This run uses the IHP SG13G2 PDK with a modified .lib file. The gates' delay, capacitance and power values were changed, so the results differ from those of the original IHP SG13G2. The other PDK files (.lef, .gds, wire RC) are unchanged.

**src/rtl/ps2_pkg.sv**
```systemverilog
// Shared PS/2 definitions: transmitter states, frame constants, common command codes.
package ps2_pkg;

  localparam int unsigned BITS_PER_FRAME = 11;
  localparam int unsigned ACK_EDGE       = 11;
  localparam int unsigned EDGE_CNT_W     = 4;
  // Host-to-device payload shifted out after the start bit: data[7:0], parity, stop.
  localparam int unsigned SHIFT_W        = 10;

  localparam logic [7:0] CMD_SET_LEDS = 8'hED;
  localparam logic [7:0] CMD_ENABLE   = 8'hF4;
  localparam logic [7:0] CMD_RESET    = 8'hFF;

  typedef enum logic [2:0] {
    ST_IDLE    = 3'd0,
    ST_INHIBIT = 3'd1,
    ST_START   = 3'd2,
    ST_BITS    = 3'd3,
    ST_ACK     = 3'd4,
    ST_RELEASE = 3'd5
  } ps2_state_e;

  // PS/2 uses odd parity over the eight data bits.
  function automatic logic odd_parity(input logic [7:0] data);
    return ~^data;
  endfunction

endpackage

```
**src/rtl/ps2_sync.sv**
```systemverilog
// Three-flop synchronisers for the PS/2 clock and data lines plus a falling-edge strobe.
module ps2_sync (
  input  logic clk,
  input  logic rst,
  input  logic ps2_clk_i,
  input  logic ps2_data_i,
  output logic clk_s_o,
  output logic data_s_o,
  output logic clk_fall_c_o
);

  logic [2:0] clk_q;
  logic [2:0] data_q;

  // Shift chains; reset to 1 so an idle bus is seen straight out of reset.
  always_ff @(posedge clk) begin
    if (rst) begin
      clk_q  <= 3'b111;
      data_q <= 3'b111;
    end else begin
      clk_q  <= {clk_q[1:0], ps2_clk_i};
      data_q <= {data_q[1:0], ps2_data_i};
    end
  end

  assign clk_s_o      = clk_q[2];
  assign data_s_o     = data_q[2];
  assign clk_fall_c_o = ~clk_q[1] & clk_q[2];

endmodule

```
**src/rtl/ps2_tx.sv**
```systemverilog
// PS/2 host-to-device command transmitter with inhibit, ACK check and inter-edge timeout.
module ps2_tx
  import ps2_pkg::*;
#(
  parameter int unsigned INHIBIT_CYCLES = 12000,
  parameter int unsigned TIMEOUT_CYCLES = 2000000
) (
  input  logic       clk,
  input  logic       rst,
  input  logic [7:0] tx_data,
  input  logic       tx_valid,
  output logic       tx_ready,
  input  logic       ps2_clk,
  input  logic       ps2_data,
  output logic       ps2_clk_oe,
  output logic       ps2_data_oe,
  output logic       tx_done,
  output logic       tx_error
);

  localparam int unsigned MAX_CYCLES = (INHIBIT_CYCLES > TIMEOUT_CYCLES) ? INHIBIT_CYCLES
                                                                         : TIMEOUT_CYCLES;
  localparam int unsigned CNT_W      = $clog2(MAX_CYCLES + 1);
  localparam logic [CNT_W-1:0]      INHIBIT_LAST = CNT_W'(INHIBIT_CYCLES - 1);
  localparam logic [CNT_W-1:0]      TIMEOUT_LAST = CNT_W'(TIMEOUT_CYCLES - 1);
  localparam logic [EDGE_CNT_W-1:0] STOP_EDGE    = EDGE_CNT_W'(BITS_PER_FRAME - 1);
  localparam logic [EDGE_CNT_W-1:0] ACK_EDGE_CNT = EDGE_CNT_W'(ACK_EDGE);

  ps2_state_e             state_q, state_d;
  logic [CNT_W-1:0]       cnt_q, cnt_d;
  logic [EDGE_CNT_W-1:0]  edge_q, edge_d, edge_inc_c;
  logic [SHIFT_W-1:0]     shift_q, shift_d;
  logic                   ack_err_q, ack_err_d;
  logic                   clk_oe_q, clk_oe_d;
  logic                   data_oe_q, data_oe_d;
  logic                   tx_ready_q, tx_ready_d;
  logic                   tx_done_q, tx_done_d;
  logic                   tx_error_q, tx_error_d;
  logic                   clk_s, data_s, clk_fall_c;
  logic                   timed_c, shift_c, finish_c, abort_c;

  ps2_sync u_sync (
    .clk          (clk),
    .rst          (rst),
    .ps2_clk_i    (ps2_clk),
    .ps2_data_i   (ps2_data),
    .clk_s_o      (clk_s),
    .data_s_o     (data_s),
    .clk_fall_c_o (clk_fall_c)
  );

  assign timed_c    = (state_q == ST_START) || (state_q == ST_BITS) ||
                      (state_q == ST_ACK)   || (state_q == ST_RELEASE);
  assign edge_inc_c = (edge_q >= ACK_EDGE_CNT) ? edge_q : edge_q + EDGE_CNT_W'(1);

  // State and datapath registers.
  always_ff @(posedge clk) begin
    if (rst) begin
      state_q    <= ST_IDLE;
      cnt_q      <= '0;
      edge_q     <= '0;
      shift_q    <= '0;
      ack_err_q  <= 1'b0;
      clk_oe_q   <= 1'b0;
      data_oe_q  <= 1'b0;
      tx_ready_q <= 1'b1;
      tx_done_q  <= 1'b0;
      tx_error_q <= 1'b0;
    end else begin
      state_q    <= state_d;
      cnt_q      <= cnt_d;
      edge_q     <= edge_d;
      shift_q    <= shift_d;
      ack_err_q  <= ack_err_d;
      clk_oe_q   <= clk_oe_d;
      data_oe_q  <= data_oe_d;
      tx_ready_q <= tx_ready_d;
      tx_done_q  <= tx_done_d;
      tx_error_q <= tx_error_d;
    end
  end

  // Next-state, frame sequencing and timeout supervision.
  always_comb begin
    state_d   = state_q;
    cnt_d     = cnt_q;
    edge_d    = edge_q;
    shift_d   = shift_q;
    ack_err_d = ack_err_q;
    shift_c   = 1'b0;
    finish_c  = 1'b0;
    abort_c   = 1'b0;
    case (state_q)
      ST_IDLE: begin
        if (tx_valid && tx_ready_q) begin
          state_d   = ST_INHIBIT;
          cnt_d     = '0;
          edge_d    = '0;
          shift_d   = {1'b1, odd_parity(tx_data), tx_data};
          ack_err_d = 1'b0;
        end
      end
      ST_INHIBIT: begin
        if (cnt_q == INHIBIT_LAST) begin
          state_d = ST_START;
          cnt_d   = '0;
          edge_d  = '0;
        end else begin
          cnt_d = cnt_q + CNT_W'(1);
        end
      end
      ST_START, ST_BITS: begin
        if (clk_fall_c) begin
          shift_c = 1'b1;
          shift_d = shift_q >> 1;
          edge_d  = edge_inc_c;
          state_d = (edge_inc_c == STOP_EDGE) ? ST_ACK : ST_BITS;
        end
      end
      ST_ACK: begin
        if (clk_fall_c && (edge_inc_c == ACK_EDGE_CNT)) begin
          ack_err_d = data_s;
          edge_d    = edge_inc_c;
          state_d   = ST_RELEASE;
        end
      end
      ST_RELEASE: begin
        if (clk_s && data_s) begin
          finish_c = 1'b1;
          state_d  = ST_IDLE;
        end
      end
      default: state_d = ST_IDLE;
    endcase
    // Device must keep clocking; any gap of TIMEOUT_CYCLES abandons the frame.
    if (timed_c && !finish_c) begin
      if (clk_fall_c) begin
        cnt_d = '0;
      end else if (cnt_q == TIMEOUT_LAST) begin
        abort_c = 1'b1;
        state_d = ST_IDLE;
      end else begin
        cnt_d = cnt_q + CNT_W'(1);
      end
    end
    if (finish_c || abort_c) begin
      cnt_d  = '0;
      edge_d = '0;
    end
  end

  // Output decode, registered alongside the state.
  always_comb begin
    clk_oe_d   = (state_d == ST_INHIBIT);
    data_oe_d  = 1'b0;
    tx_done_d  = finish_c | abort_c;
    tx_error_d = abort_c | (finish_c & ack_err_q);
    // Ready stays low on the done cycle so a waiting request starts one cycle later.
    tx_ready_d = (state_d == ST_IDLE) & ~tx_done_d;
    case (state_d)
      ST_INHIBIT:     data_oe_d = (cnt_d == INHIBIT_LAST);
      ST_START:       data_oe_d = 1'b1;
      ST_BITS, ST_ACK: data_oe_d = shift_c ? ~shift_q[0] : data_oe_q;
      default:        data_oe_d = 1'b0;
    endcase
  end

  assign tx_ready    = tx_ready_q;
  assign ps2_clk_oe  = clk_oe_q;
  assign ps2_data_oe = data_oe_q;
  assign tx_done     = tx_done_q;
  assign tx_error    = tx_error_q;

endmodule

```
**config.mk**
```make
export PLATFORM = ihp-sg13g2
export DESIGN_NAME = ps2_tx
export DESIGN_NICKNAME = d
export VERILOG_FILES = /design/src/rtl/ps2_pkg.sv /design/src/rtl/ps2_sync.sv /design/src/rtl/ps2_tx.sv
export SDC_FILE = /design/constraint.sdc
export NUM_CORES = 1
export LEC_CHECK = 0
export ABC_AREA = 1
export ABC_CLOCK_PERIOD_IN_PS = 3000
export BUFFER_PORTS_ARGS = -buffer_cell sg13g2_buf_2
export CELL_PAD_IN_SITES_DETAIL_PLACEMENT = 1
export CELL_PAD_IN_SITES_GLOBAL_PLACEMENT = 2
export CORE_ASPECT_RATIO = 0.8
export CORE_MARGIN = 24
export CORE_UTILIZATION = 38
export DETAILED_ROUTE_END_ITERATION = 10
export LIB_FILES = /design/modified/sg13g2_stdcell_typ_1p20V_25C.lib
export PLACE_DENSITY = 0.92
export SYNTH_ARGS = -nofsm -noshare
export SYNTH_HDL_FRONTEND = slang
export SYNTH_SLANG_ARGS = --single-unit
export TNS_END_PERCENT = 5
```
**constraint.sdc**
```tcl
create_clock -name clk -period 3 [get_ports clk]
set_clock_uncertainty 0.2 [all_clocks]
set_input_delay 0 -clock clk [delete_from_list [all_inputs] [get_ports clk]]
set_output_delay 0 -clock clk [all_outputs]
set_load 0.01 [all_outputs]
```
**ihp-sg13g2_excerpts/config.mk**
```make
# Some lines of ihp-sg13g2/config.mk
# A value set with ?= is a default, which the design's own settings replace.
export DONT_USE_CELLS += \
sg13g2_lgcp_1 \
sg13g2_sighold \
sg13g2_slgcp_1 \
sg13g2_dfrbp_2
export IO_PLACER_V ?= Metal2
export IO_PLACER_H ?= Metal3
export MIN_ROUTING_LAYER    ?= Metal2
export MAX_ROUTING_LAYER    ?= Metal5
```
**ihp-sg13g2_excerpts/tech.lef**
```lef
# Some lines of ihp-sg13g2/lef/sg13g2_tech.lef
LAYER Metal2
  TYPE ROUTING ;
  DIRECTION VERTICAL ;
  PITCH 0.48 ;
  WIDTH 0.20 ;
END Metal2
LAYER Metal3
  TYPE ROUTING ;
  DIRECTION HORIZONTAL ;
  PITCH 0.42 ;
  WIDTH 0.20 ;
END Metal3
LAYER Metal4
  TYPE ROUTING ;
  DIRECTION VERTICAL ;
  PITCH 0.48 ;
  WIDTH 0.20 ;
END Metal4
LAYER Metal5
  TYPE ROUTING ;
  DIRECTION HORIZONTAL ;
  PITCH 0.42 ;
  WIDTH 0.20 ;
END Metal5
# Some lines of ihp-sg13g2/lef/sg13g2_stdcell.lef
SITE CoreSite
  CLASS CORE ;
  SIZE 0.48 BY 3.78 ;
END CoreSite
```
**ihp-sg13g2_excerpts/setRC.tcl**
```tcl
# Some lines of ihp-sg13g2/setRC.tcl
# kohm/um and pF/um, for estimates until the routed wires are extracted.
set_layer_rc -layer Metal2 -resistance 2.53519E-03 -capacitance 1.69121E-04
set_layer_rc -layer Metal3 -resistance 1.54329E-03 -capacitance 1.82832E-04
set_layer_rc -layer Metal4 -resistance 6.31424E-04 -capacitance 1.66454E-04
set_layer_rc -layer Metal5 -resistance 6.84051E-04 -capacitance 8.57431E-05
set_wire_rc -signal -resistance 2.07259E-03 -capacitance 1.73072E-04
set_wire_rc -clock -resistance 2.48603E-03 -capacitance 1.44812E-04
```
**ihp-sg13g2_excerpts/modified/cells.lib**
```liberty
/* Modified .lib (not the original IHP SG13G2 values) */
/* An excerpt, not the whole library; the values are the modified ones that the flow read. Cells:
   for some kinds of gate, the type with the most total area after synthesis of run 1. Some cells of
   the worst setup path after layout of run 1 are included. Some of that path's arcs have their
   delay table, with only the index points near the path's slews and loads. Further tables are
   examples, with their first few index points only. Other cells, attributes and tables are omitted.
   */
/* /design/modified/sg13g2_stdcell_typ_1p20V_25C.lib (modified) */
library (sg13g2_stdcell_typ_1p20V_25C) {
  delay_model : table_lookup;
  capacitive_load_unit (1,pf);
  leakage_power_unit : "1pW";
  time_unit : "1ns";
  voltage_unit : "1V";
  nom_voltage : 1.2;
  power_lut_template (POWER_7x7ds1) {
    variable_1 : input_transition_time;
    variable_2 : total_output_net_capacitance;
  }
  lu_table_template (TIMING_DELAY_7x7ds1) {
    variable_1 : input_net_transition;
    variable_2 : total_output_net_capacitance;
  }
  power_lut_template (passive_POWER_7x1ds1) {
    variable_1 : input_transition_time;
  }
  cell (sg13g2_a21oi_1) {
    area : 9.072;
    cell_leakage_power : 125.925;
    pin (Y) {
      direction : "output";
      function : "!((A1*A2)+B1)";
      max_capacitance : 0.3;
      timing () {
        related_pin : "A1";
        timing_sense : negative_unate;
        timing_type : combinational;
        cell_rise (TIMING_DELAY_7x7ds1) {
          index_1 ("0.0186, 0.0966");
          index_2 ("0.001, 0.0234, 0.039");
          values ( \
            "0.0469102, 0.178703, 0.268736", \
            "0.0726478, 0.211162, 0.301619" \
          );
        }
      }
    }
    pin (A1) {
      direction : "input";
      capacitance : 0.00316462;
    }
    pin (A2) {
      direction : "input";
      capacitance : 0.00320196;
    }
    pin (B1) {
      direction : "input";
      capacitance : 0.0030222;
    }
  }
  cell (sg13g2_buf_1) {
    area : 7.2576;
    cell_leakage_power : 206.293;
    pin (X) {
      direction : "output";
      function : "A";
      max_capacitance : 0.3;
      timing () {
        related_pin : "A";
        timing_sense : positive_unate;
        timing_type : combinational;
        cell_fall (TIMING_DELAY_7x7ds1) {
          index_1 ("0.174, 0.3294");
          index_2 ("0.0234, 0.039");
          values ( \
            "0.233754, 0.283886", \
            "0.278262, 0.328259" \
          );
        }
      }
    }
    pin (A) {
      direction : "input";
      capacitance : 0.00228602;
    }
  }
  cell (sg13g2_dfrbpq_1) {
    area : 48.9888;
    cell_leakage_power : 939.349;
    pin (Q) {
      direction : "output";
      function : "IQ";
      max_capacitance : 0.3;
      timing () {
        related_pin : "CLK";
        timing_sense : non_unate;
        timing_type : rising_edge;
        cell_rise (TIMING_DELAY_7x7ds1) {
          index_1 ("0.0186, 0.0966, 0.174");
          index_2 ("0.001, 0.0234");
          values ( \
            "0.165691, 0.234849", \
            "0.205516, 0.275284", \
            "0.232725, 0.302365" \
          );
        }
      }
    }
    pin (CLK) {
      direction : "input";
      capacitance : 0.00232653;
      internal_power () {
        rise_power (passive_POWER_7x1ds1) {
          index_1 ("0.0186, 0.0966, 0.174");
          values ( \
            "0.00872697, 0.0084218, 0.00844265" \
          );
        }
      }
    }
    pin (D) {
      direction : "input";
      capacitance : 0.00119248;
    }
    pin (RESET_B) {
      direction : "input";
      capacitance : 0.00427279;
    }
    ff (IQ,IQN) {
      clear : "RESET_B'";
      clocked_on : "CLK";
      next_state : "D";
    }
  }
  cell (sg13g2_inv_1) {
    area : 5.4432;
    cell_leakage_power : 59.223;
    pin (Y) {
      direction : "output";
      function : "!(A)";
      max_capacitance : 0.3;
      timing () {
        related_pin : "A";
        timing_sense : negative_unate;
        timing_type : combinational;
        cell_fall (TIMING_DELAY_7x7ds1) {
          index_1 ("0.0186, 0.0966");
          index_2 ("0.001, 0.0234, 0.039");
          values ( \
            "0.0188896, 0.0685408, 0.101278", \
            "0.0377, 0.111957, 0.147708" \
          );
        }
      }
    }
    pin (A) {
      direction : "input";
      capacitance : 0.0028101;
    }
  }
  cell (sg13g2_nand2_1) {
    area : 7.2576;
    cell_leakage_power : 134.868;
    pin (Y) {
      direction : "output";
      function : "!(A*B)";
      max_capacitance : 0.3;
      internal_power () {
        related_pin : "B";
        rise_power (POWER_7x7ds1) {
          index_1 ("0.0186, 0.0966");
          index_2 ("0.001, 0.0234, 0.039");
          values ( \
            "0.00199488, 0.00214576, 0.00212052", \
            "0.00183887, 0.00200654, 0.00201186" \
          );
        }
      }
    }
    pin (A) {
      direction : "input";
      capacitance : 0.00291479;
    }
    pin (B) {
      direction : "input";
      capacitance : 0.0030079;
    }
  }
  cell (sg13g2_nand3_1) {
    area : 9.072;
    pin (Y) {
      direction : "output";
      function : "!(A*B*C)";
      max_capacitance : 0.3;
      timing () {
        related_pin : "B";
        timing_sense : negative_unate;
        timing_type : combinational;
        cell_fall (TIMING_DELAY_7x7ds1) {
          index_1 ("0.0186, 0.0966");
          index_2 ("0.001, 0.0234, 0.039");
          values ( \
            "0.0591794, 0.209394, 0.312625", \
            "0.088024, 0.247602, 0.351354" \
          );
        }
      }
    }
    pin (A) {
      direction : "input";
      capacitance : 0.00290857;
    }
    pin (B) {
      direction : "input";
      capacitance : 0.00303958;
    }
    pin (C) {
      direction : "input";
      capacitance : 0.00300896;
    }
  }
  cell (sg13g2_nor2_1) {
    area : 7.2576;
    cell_leakage_power : 155.896;
    pin (Y) {
      direction : "output";
      function : "!(A+B)";
      max_capacitance : 0.3;
      internal_power () {
        related_pin : "B";
        rise_power (POWER_7x7ds1) {
          index_1 ("0.0186, 0.0966, 0.174");
          index_2 ("0.001, 0.0234");
          values ( \
            "0.00173909, 0.00206437", \
            "0.00167415, 0.00186717", \
            "0.00179412, 0.00184995" \
          );
        }
      }
    }
    pin (A) {
      direction : "input";
      capacitance : 0.00334475;
    }
    pin (B) {
      direction : "input";
      capacitance : 0.00321097;
    }
  }
  cell (sg13g2_nor2b_1) {
    area : 9.072;
    pin (Y) {
      direction : "output";
      function : "!(A+!B_N)";
      max_capacitance : 0.3;
      timing () {
        related_pin : "A";
        timing_sense : negative_unate;
        timing_type : combinational;
        cell_fall (TIMING_DELAY_7x7ds1) {
          index_1 ("0.0186, 0.0966");
          index_2 ("0.001, 0.0234");
          values ( \
            "0.0185852, 0.0626556", \
            "0.0366173, 0.10182" \
          );
        }
      }
    }
    pin (A) {
      direction : "input";
      capacitance : 0.00321583;
    }
    pin (B_N) {
      direction : "input";
      capacitance : 0.00249252;
    }
  }
  cell (sg13g2_o21ai_1) {
    area : 9.072;
    cell_leakage_power : 202.624;
    pin (Y) {
      direction : "output";
      function : "!((A1+A2)*B1)";
      max_capacitance : 0.3;
      timing () {
        related_pin : "A1";
        timing_sense : negative_unate;
        timing_type : combinational;
        cell_rise (TIMING_DELAY_7x7ds1) {
          index_1 ("0.0186, 0.0966");
          index_2 ("0.001, 0.0234");
          values ( \
            "0.062831, 0.210209", \
            "0.0896274, 0.24067" \
          );
        }
      }
    }
    pin (A1) {
      direction : "input";
      capacitance : 0.00374242;
    }
    pin (A2) {
      direction : "input";
      capacitance : 0.00370807;
    }
    pin (B1) {
      direction : "input";
      capacitance : 0.00356269;
    }
  }
  cell (sg13g2_or3_1) {
    area : 12.7008;
    cell_leakage_power : 167.035;
    pin (X) {
      direction : "output";
      function : "(A+B+C)";
      max_capacitance : 0.3;
      timing () {
        related_pin : "A";
        timing_sense : positive_unate;
        timing_type : combinational;
        cell_rise (TIMING_DELAY_7x7ds1) {
          index_1 ("0.0186, 0.0966, 0.174");
          index_2 ("0.001, 0.0234, 0.039");
          values ( \
            "0.065202, 0.133519, 0.177666", \
            "0.106496, 0.175212, 0.219318", \
            "0.134571, 0.20439, 0.248458" \
          );
        }
      }
    }
    pin (A) {
      direction : "input";
      capacitance : 0.00290554;
    }
    pin (B) {
      direction : "input";
      capacitance : 0.00283095;
    }
    pin (C) {
      direction : "input";
      capacitance : 0.00269145;
    }
  }
  cell (sg13g2_tiehi) {
    area : 7.2576;
    cell_leakage_power : 77.8086;
    pin (L_HI) {
      direction : "output";
      function : "1";
    }
  }
  cell (sg13g2_xnor2_1) {
    area : 14.5152;
    cell_leakage_power : 303.837;
    pin (Y) {
      direction : "output";
      function : "!(A^B)";
      max_capacitance : 0.3;
      timing () {
        related_pin : "A";
        timing_sense : non_unate;
        timing_type : combinational;
        cell_rise (TIMING_DELAY_7x7ds1) {
          index_1 ("0.0186, 0.0966, 0.174");
          index_2 ("0.001, 0.0234, 0.039");
          values ( \
            "0.0516763, 0.177094, 0.26253", \
            "0.0778409, 0.207654, 0.293435", \
            "0.0940948, 0.234049, 0.320571" \
          );
        }
      }
    }
    pin (A) {
      direction : "input";
      capacitance : 0.00511583;
    }
    pin (B) {
      direction : "input";
      capacitance : 0.00463036;
    }
  }
}
```
Results with the modified .lib:
* The excerpt's cells in the synthesized netlist of run 1
** Instances and area
- dfrbpq_1 :: number 50, total area 2449.4 um^2
- nor2_1 :: number 140, total area 1016.1 um^2
- nand2_1 :: number 66, total area 479.0 um^2
- a21oi_1 :: number 38, total area 344.7 um^2
- inv_1 :: number 58, total area 315.7 um^2
- nor2b_1 :: number 18, total area 163.3 um^2
- xnor2_1 :: number 10, total area 145.2 um^2
- nand3_1 :: number 7, total area 63.5 um^2
- buf_1 :: number 8, total area 58.1 um^2
- o21ai_1 :: number 2, total area 18.1 um^2
- or3_1 :: number 1, total area 12.7 um^2
- tiehi :: number 1, total area 7.3 um^2
- types not in the excerpt (13) :: number 64, total area 680.1 um^2
- all cells :: number 463, total area 5753.2 um^2

* Slew, load and delay along the final worst setup path of run 1
Loads are pin plus wire capacitance. Wire resistance can move a delay away from a plain table lookup.
** Start of the path
- Path type :: reg-to-reg
- Launch clock arrival :: 0.3699 ns
** Arcs
- dfrbpq_1 :: arc CLK -> Q, edges rise -> rise, input wire delay 0.0000 ns, input slew 0.0726 ns, load capacitance 0.0178 pF, cell delay 0.2455 ns, output arrival 0.6154 ns
- inv_1 :: arc A -> Y, edges rise -> fall, input wire delay 0.0001 ns, input slew 0.0851 ns, load capacitance 0.0221 pF, cell delay 0.1012 ns, output arrival 0.7167 ns
- nand2_1 :: arc A -> Y, edges fall -> rise, input wire delay 0.0003 ns, input slew 0.0849 ns, load capacitance 0.0192 pF, cell delay 0.1193 ns, output arrival 0.8363 ns
- nand2_1 :: arc B -> Y, edges rise -> fall, input wire delay 0.0001 ns, input slew 0.1069 ns, load capacitance 0.0206 pF, cell delay 0.1727 ns, output arrival 1.0090 ns
- nor2_1 :: arc A -> Y, edges fall -> rise, input wire delay 0.0002 ns, input slew 0.1477 ns, load capacitance 0.0276 pF, cell delay 0.2093 ns, output arrival 1.2184 ns
- nand2_2 :: arc A -> Y, edges rise -> fall, input wire delay 0.0006 ns, input slew 0.2059 ns, load capacitance 0.0463 pF, cell delay 0.2381 ns, output arrival 1.4571 ns
- buf_1 :: arc A -> X, edges fall -> fall, input wire delay 0.0006 ns, input slew 0.1980 ns, load capacitance 0.0257 pF, cell delay 0.2477 ns, output arrival 1.7055 ns
- nor2b_1 :: arc A -> Y, edges fall -> rise, input wire delay 0.0003 ns, input slew 0.1247 ns, load capacitance 0.0042 pF, cell delay 0.0719 ns, output arrival 1.7777 ns
- nor2_1 :: arc A -> Y, edges rise -> fall, input wire delay 0.0000 ns, input slew 0.0599 ns, load capacitance 0.0119 pF, cell delay 0.0589 ns, output arrival 1.8367 ns
- nor3_1 :: arc B -> Y, edges fall -> rise, input wire delay 0.0001 ns, input slew 0.0449 ns, load capacitance 0.0038 pF, cell delay 0.0887 ns, output arrival 1.9254 ns
- nand2_1 :: arc A -> Y, edges rise -> fall, input wire delay 0.0000 ns, input slew 0.0761 ns, load capacitance 0.0037 pF, cell delay 0.0663 ns, output arrival 1.9918 ns
- nor2_1 :: arc B -> Y, edges fall -> rise, input wire delay 0.0000 ns, input slew 0.0474 ns, load capacitance 0.0062 pF, cell delay 0.0643 ns, output arrival 2.0561 ns
- nand2_1 :: arc A -> Y, edges rise -> fall, input wire delay 0.0001 ns, input slew 0.0606 ns, load capacitance 0.0049 pF, cell delay 0.0672 ns, output arrival 2.1233 ns
- nor2_1 :: arc A -> Y, edges fall -> rise, input wire delay 0.0000 ns, input slew 0.0509 ns, load capacitance 0.0046 pF, cell delay 0.0620 ns, output arrival 2.1854 ns
- nand3_1 :: arc B -> Y, edges rise -> fall, input wire delay 0.0000 ns, input slew 0.0515 ns, load capacitance 0.0037 pF, cell delay 0.0901 ns, output arrival 2.2755 ns
- nor3_1 :: arc C -> Y, edges fall -> rise, input wire delay 0.0000 ns, input slew 0.0663 ns, load capacitance 0.0048 pF, cell delay 0.0893 ns, output arrival 2.3649 ns
- nand2_1 :: arc A -> Y, edges rise -> fall, input wire delay 0.0000 ns, input slew 0.0875 ns, load capacitance 0.0066 pF, cell delay 0.0864 ns, output arrival 2.4514 ns
- nor2_2 :: arc B -> Y, edges fall -> rise, input wire delay 0.0000 ns, input slew 0.0658 ns, load capacitance 0.0075 pF, cell delay 0.0559 ns, output arrival 2.5073 ns
- nand2_2 :: arc B -> Y, edges rise -> fall, input wire delay 0.0001 ns, input slew 0.0468 ns, load capacitance 0.0067 pF, cell delay 0.0611 ns, output arrival 2.5684 ns
- nor3_2 :: arc C -> Y, edges fall -> rise, input wire delay 0.0000 ns, input slew 0.0519 ns, load capacitance 0.0055 pF, cell delay 0.0653 ns, output arrival 2.6338 ns
- nor2b_1 :: arc A -> Y, edges rise -> fall, input wire delay 0.0000 ns, input slew 0.0632 ns, load capacitance 0.0068 pF, cell delay 0.0433 ns, output arrival 2.6772 ns
- nor2b_2 :: arc A -> Y, edges fall -> rise, input wire delay 0.0000 ns, input slew 0.0300 ns, load capacitance 0.0018 pF, cell delay 0.0306 ns, output arrival 2.7079 ns
** At the end point
- Data arrival time :: 2.7079 ns
- Data required time :: 3.0636 ns
- Setup slack :: 0.3558 ns

Results with the modified .lib:
==> impl_metrics.csv, run 1 <==
group,metric,value,unit
finish,fillCellCount,1131,
timing,drv_fanout,0,
grt,grt_start_max_net_pins,9,
grt,grt_first_pass_wirelength,19.41,mm
synthesis,ys_seq_area_share,42.58,%
routing,drtAntennaViolNets,0,
hold_path,hold_class,"reg -> reg",
clocking,cts.htree.levels,3,
setup_path,critPathKind,"reg -> reg",
timing,max_freq,378.2,MHz
clocking,cts.path.max_buffers,2,
die,fp.dieW,185.6,microns
placement,place_hpwl,9.544,mm
timing,final_hold_viol_count,0,
clocking,cts_inserted_buffers,9,
timing,slew_headroom,86.81,%
clocking,cts_tree,"done",
timing,worstMarginPinSlew,330.8,ps
die,die_y,158.1,microns
routing,wl,11.87,mm
finish,diodes,0,
die,die_area,29330,sq um
timing,grt_setup_unrepaired,"false",
synthesis,netlist_area,5753,sq um
timing,fin_crit_sh,88.14,%
synthesis,ys_warn_count,1,
routing,first_pass_iters,4,
die,nWellTaps,0,
clocking,cts.clk_slew.worst_paths,80,ps
routing,wl_per_cell,20.96,microns
synthesis,ys.flop_type,"dfrbpq_1",
finish,multiInputGateArea,2916,sq um
finish,regArea,2449,sq um
routing,drc,0,
routing,vias_per_cell,5.283,
synthesis,syn_inst,463,
die,core-area,14530,sq um
grt,antenna_found_initial,0,
timing,period_needed,2644,ps
placement,placed_cell_area,6307,sq um
timing,slew_violations,0,
finish,area_growth,17.19,%
grt,grt_pass1_vias,3257,
timing,setup_violations,0,
pwr,p_leak,0.6230,uW
synthesis,synth_cell_types,25,
outcome,status,"completed",
pwr,power_density,167.6,nW/um^2
setup_path,end_kind,"register",
synthesis,syn_avg_cell_area,12.43,sq um
pwr,ir_drop,1.513,mV
setup_path,crit_required,3060,ps
routing,vias,2990,
clocking,insertion_delay,380,ps
die,pin_count,18,
die,start_util,39.60,%
finish,final_cell_area,6742,sq um
placement,globalplace.congestion,0.4685,
run,maxCapViolations,0,
placement,numPortBuffers,17,
grt,gr-total-overflow,0,
synthesis,synth-seq-cells,50,
die,num_rows,28,
timing,setup_tns,0,ps
routing,drt_iter0_markers,142,
finish,final_layout_size_suffix_gt1_share,7.951,%
clocking,cts_setup_buffers,0,
grt,grt.total_usage,5.788,%
setup_path,cp-start-kind,"register",
clocking,clock-sinks,50,
setup_path,arrival,2710,ps
finish,num-nets-final,575,
clocking,cts_root_buffer,"buf_4",
setup_path,cp_max_fo,6,
[registers in the layout, summed over array words and instances (netlist names)]
register and count:
cnt_q 21, state_q 3, ps2_clk_oe 1, u_sync.clk_q 3
tx_done 1, tx_ready 1, shift_q 10, tx_error 1
ps2_data_oe 1, u_sync.data_q 3, edge_q 4, ack_err_q 1
[metrics by stage]
step / util (%) / hold slack (ps) / setup slack [ps] / total power [uW] / instances
after floorplan: - / -104.1 / 918.6 / 825.7 / 512
after global placement: 43.41 / -14.47 / 425.5 / 863.7 / 535
after detailed placement: 43.41 / -4.867 / 410.3 / 867.7 / 535
after CTS: 46.40 / 94.83 / 358.3 / 1141 / 566
after global routing: 46.40 / 105.4 / 80.93 / 1191 / 566
final: 46.40 / 89.28 / 355.8 / 1130 / 566
[power by group]
group	total [uW]	switching [uW]	internal, uW
logic	132	85.5	46.3
registers	735	11.0	724
clock network	263	149	113
total	1130	246	884
[worst max-delay path, cell delays in order, from the launching register on]
cell      delay [ps]
dfrbpq_1         250
inv_1            100
nand2_1          120
nand2_1          170
nor2_1           210
nand2_2          240
buf_1            250
nor2b_1           70
nor2_1            60
nor3_1            90
nand2_1           70
nor2_1            60
nand2_1           70
nor2_1            60
nand3_1           90
nor3_1            90
nand2_1           90
nor2_2            60
nand2_2           60
nor3_2            70
nor2b_1           40
nor2b_2           30
[routing by layer]
layer   wire length (microns)  up-vias  part of all wire, %  GRT usage [%]
Metal5                     15        -                 0.13              0
Metal4                     65        2                 0.55              0
Metal3                   5554       23                   47          9.745
Metal2                   6230     1322                   53          13.89
Metal1                      -     1643                    -              -
[path summary, 6_finish.rpt]
kind | from | endpoint | slack (ps) | cells after the start
worst max-delay path | state_q[2]$_SDFF_PP0_ | ps2_data_oe$_SDFFE_PP0P_ | 360 | 21
worst min-delay path | u_sync.data_q[0]$_SDFF_PP1_ | u_sync.data_q[1]$_SDFF_PP1_ | 90 | 2
worst max register to register | state_q[2]$_SDFF_PP0_ | ps2_data_oe$_SDFFE_PP0P_ | 360 | 21
worst min register to register | u_sync.data_q[0]$_SDFF_PP1_ | u_sync.data_q[1]$_SDFF_PP1_ | 90 | 2
[cells by family after synthesis]
group | count (synthesis) | synth area share, %
AOI/OAI and AO/OA | 49 | 8.132
xor gates and xnor gates | 11 | 2.775
buffers and inverters | 67 | 6.623
DFF | 50 | 42.58
other | 1 | 0.1261
and+or+nand+nor | 285 | 39.77
[cells in the final DEF, fill, tap and decap left out, types with 2 or more instances in the layout]
cell type and instances:
a21oi_1 38, a22oi_1 7, buf_1 20, buf_2 17, buf_4 9, dfrbpq_1 50, dlygate4sd3_1 16, inv_1 58
nand2_1 66, nand2_2 8, nand2b_1 3, nand3_1 7, nand4_1 2, nor2_1 140, nor2_2 2, nor2b_1 18
nor3_1 29, nor3_2 6, nor4_1 2, o21ai_1 2, tiehi 50, xnor2_1 10
[synth_stat cells, types with 2 or more instances]
master	number	area share (%)
buf_1	8	1.0
nor3_2	6	1.7
nand4_1	2	0.38
inv_1	58	5.5
o21ai_1	2	0.32
nor4_1	2	0.38
a22oi_1	7	1.3
nand2_2	8	1.5
nand3_1	7	1.1
dfrbpq_1	50	43
nand2b_1	3	0.47
a21oi_1	38	6.0
nand2_1	66	8.3
nor2_1	140	18
nor2b_1	18	2.8
nor3_1	29	4.6
xnor2_1	10	2.5
nor2_2	2	0.38
[area by class of cell]
cell class | count | share of cell area [%]
clock buffers | 15 | 2.583
flip-flops and latches | 50 | 36.33
repair buffers | 47 | 7.670
tie cells | 50 | 5.382
multi-input cells | 345 | 43.25
inverters | 59 | 4.790
[timing repair]
action,4_1_cts,5_1_grt
gates resized for setup,0,0
hold endpoints to repair,28,0
hold buffers,16,0
Power figures use the tool's default switching activity.
==> inputs of run 2 (changes only) <==
--- a/config.mk
+++ b/config.mk
@@ -8,14 +8,12 @@
 export ABC_AREA = 1
 export ABC_CLOCK_PERIOD_IN_PS = 3000
 export BUFFER_PORTS_ARGS = -buffer_cell sg13g2_buf_2
-export CELL_PAD_IN_SITES_DETAIL_PLACEMENT = 1
-export CELL_PAD_IN_SITES_GLOBAL_PLACEMENT = 2
 export CORE_ASPECT_RATIO = 0.8
 export CORE_MARGIN = 24
-export CORE_UTILIZATION = 38
+export CORE_UTILIZATION = 55
 export DETAILED_ROUTE_END_ITERATION = 10
 export LIB_FILES = /design/modified/sg13g2_stdcell_typ_1p20V_25C.lib
-export PLACE_DENSITY = 0.92
+export PLACE_DENSITY = 0.86
 export SYNTH_ARGS = -nofsm -noshare
 export SYNTH_HDL_FRONTEND = slang
 export SYNTH_SLANG_ARGS = --single-unit
Results with the modified .lib:
==> run 2 against run 1 <==
Maximum frequency is 3.9% higher. Flip-flop and latch count unchanged. Die area fell by 23%. Global-route usage grew 1.0 points. Worst hold slack lost 7.7 ps. Clock-buffer cell count is the same. Non-clock buffer count fell by 2. Clock power fell by 4%. Cell area down 0.35%. Sequential power about the same. Utilization grew 21 points. Highest routed layer unchanged.
==> impl_metrics.csv, run 2 (same netlist as run 1, synthesis figures left out) <==
group,metric,value,unit
die,nWellTaps,0,
pwr,power.total,1118,uW
run,maxCapViolations,0,
routing,drc,0,
clocking,cts.clk_slew.worst_paths,70,ps
hold_path,hold_class,"reg -> reg",
clocking,cts.htree.levels,3,
pwr,ir_drop,5.783,mV
timing,setup_violations,0,
die,fp.dieW,162.4,microns
setup_path,crit_required,3050,ps
timing,fin_crit_sh,84.83,%
finish,final_cell_area,6719,sq um
placement,placed_cell_area,6300,sq um
finish,top_register,"cnt_q",
setup_path,r2r_start,"state_q[2]$_SDFF_PP0_",
timing,period_needed,2545,ps
timing,slew_violations,0,
grt,grt.total_usage,6.833,%
grt,antenna_found_initial,0,
placement,numPortBuffers,17,
pwr,p_leak,0.3332,uW
setup_path,arrival,2590,ps
die,start_util,57.93,%
routing,vias,3029,
setup_path,r2r_cells,21,
die,core-area,9932,sq um
clocking,post_cts_resized,0,
die,num_rows,23,
setup_path,critPathKind,"reg -> reg",
timing,final_hold_viol_count,0,
timing,slew_headroom,86.37,%
routing,wl_per_cell,19.03,microns
grt,grt_start_max_net_pins,9,
clocking,cts_tree,"done",
finish,final_common_cell,"nor2_1",
routing,drtAntennaViolNets,0,
finish,final_layout_size_suffix_gt1_share,7.979,%
clocking,insertion_delay,360,ps
timing,worstMarginPinSlew,341.7,ps
grt,use_metal4,0.2384,%
grt,grtUsagemetal3,11.46,%
die,pin_count,18,
setup_path,end_kind,"register",
grt,grt_use_metal2,16.13,%
setup_path,cp_max_fo,6,
clocking,cts.path.max_buffers,2,
routing,drt_iter0_markers,252,
setup_path,endpoint,"ps2_data_oe$_SDFFE_PP0P_",
setup_path,cp-start-kind,"register",
setup_path,timing.rr.end,"ps2_data_oe$_SDFFE_PP0P_",
clocking,cts_inserted_buffers,9,
timing,grt_setup_unrepaired,"false",
placement,dp_slack,538.4,ps
timing,final.hold.worst_slack,81.60,ps
routing,first_pass_iters,5,
finish,final_cell_mix,"nor2_1, nand2_1, inv_1",
outcome,status,"completed",
die,die_y,139.5,microns
setup_path,r2r_setup_slack,450,ps
timing,finalWorstSetupSlack,455.0,ps
grt,grt_first_pass_wirelength,17.78,mm
finish,num-nets-final,573,
grt,gr-max-usage-layer,"Metal2",
placement,globalplace.congestion,0.4674,
routing,wl,10.73,mm
clocking,cts_root_buffer,"buf_4",
pwr,power_density,166.3,nW/um^2
grt,gr-total-overflow,0,
finish,largest_reg_flops,21,
timing,max_freq,392.9,MHz
timing,setup_tns,0,ps
grt,grt_pass1_vias,3091,
finish,top_regs,"cnt_q (21), shift_q (10), edge_q (4)",
clocking,clock-sinks,50,
finish,area_growth,16.78,%
setup_path,cp-startpoint,"state_q[2]$_SDFF_PP0_",
finish,diodes,0,
placement,place_hpwl,8.351,mm
routing,vias_per_cell,5.371,
timing,drv_fanout,0,
die,die_area,22640,sq um
[run 2: changes by cell type in the layout (fill, tap and decap cells not counted), sizes merged]
cell         before  now
dlygate4sd3      16   15
buf              46   45
[run 2: metal layers]
metal,routed length (microns),up-vias
Metal4,588,6
Metal3,4769,95
Metal2,5306,1292
Metal1,-,1636
Metal5,67,-
[run 2: metrics by stage]
| step | util, % | cells |
|---|---|---|
| CTS | 67.65 | 564 |
| global route | 67.65 | 564 |
| floorplan | - | 512 |
| global placement | 63.43 | 534 |
| detailed placement | 63.43 | 534 |
| finish | 67.65 | 564 |
[run 2: worst min-delay path by stage]
stage / slack [ps] / startpoint / end / depth (start not counted)
floorplan: -100 / ps2_clk / u_sync.clk_q[0]$_SDFF_PP1_ / 2
global placement: -20 / ps2_data / u_sync.data_q[0]$_SDFF_PP1_ / 3
detailed placement: -10 / ps2_clk / u_sync.clk_q[0]$_SDFF_PP1_ / 3
CTS: 80 / u_sync.data_q[1]$_SDFF_PP1_ / u_sync.data_q[2]$_SDFF_PP1_ / 2
global route: 110 / u_sync.data_q[1]$_SDFF_PP1_ / u_sync.data_q[2]$_SDFF_PP1_ / 2
finish: 80 / u_sync.data_q[1]$_SDFF_PP1_ / u_sync.data_q[2]$_SDFF_PP1_ / 2
[run 2: final cells by class]
cell class | count | area (sq um)
fill | 515 | 3213
multi-input combinational | 345 | 2916
sequential | 50 | 2449
timing repair buffer | 45 | 493.5
tie | 50 | 362.9
inverter | 59 | 323.0
clock buffer | 15 | 174.2
[run 2: what timing repair did]
item                      CTS  global route
hold buffers               15             0
setup buffers               0             0
hold endpoints to repair   31             0
[run 2: worst max-delay path: stages (launching register included)]
cell,delay (ps)
dfrbpq_1,240
inv_1,90
nand2_1,120
nand2_1,160
nor2_1,190
nand2_2,210
buf_1,240
nor2b_1,70
nor2_1,60
nor3_1,90
nand2_1,60
nor2_1,50
nand2_1,70
nor2_1,60
nand3_1,90
nor3_1,90
nand2_1,80
nor2_2,50
nand2_2,60
nor3_2,70
nor2b_1,40
nor2b_2,30
[run 2: where the power goes]
| group | switching [uW] | internal, uW | total [uW] |
|---|---|---|---|
| Clock | 138 | 113 | 252 |
| Combinational | 85.9 | 44.0 | 130 |
| Sequential | 11.1 | 725 | 736 |
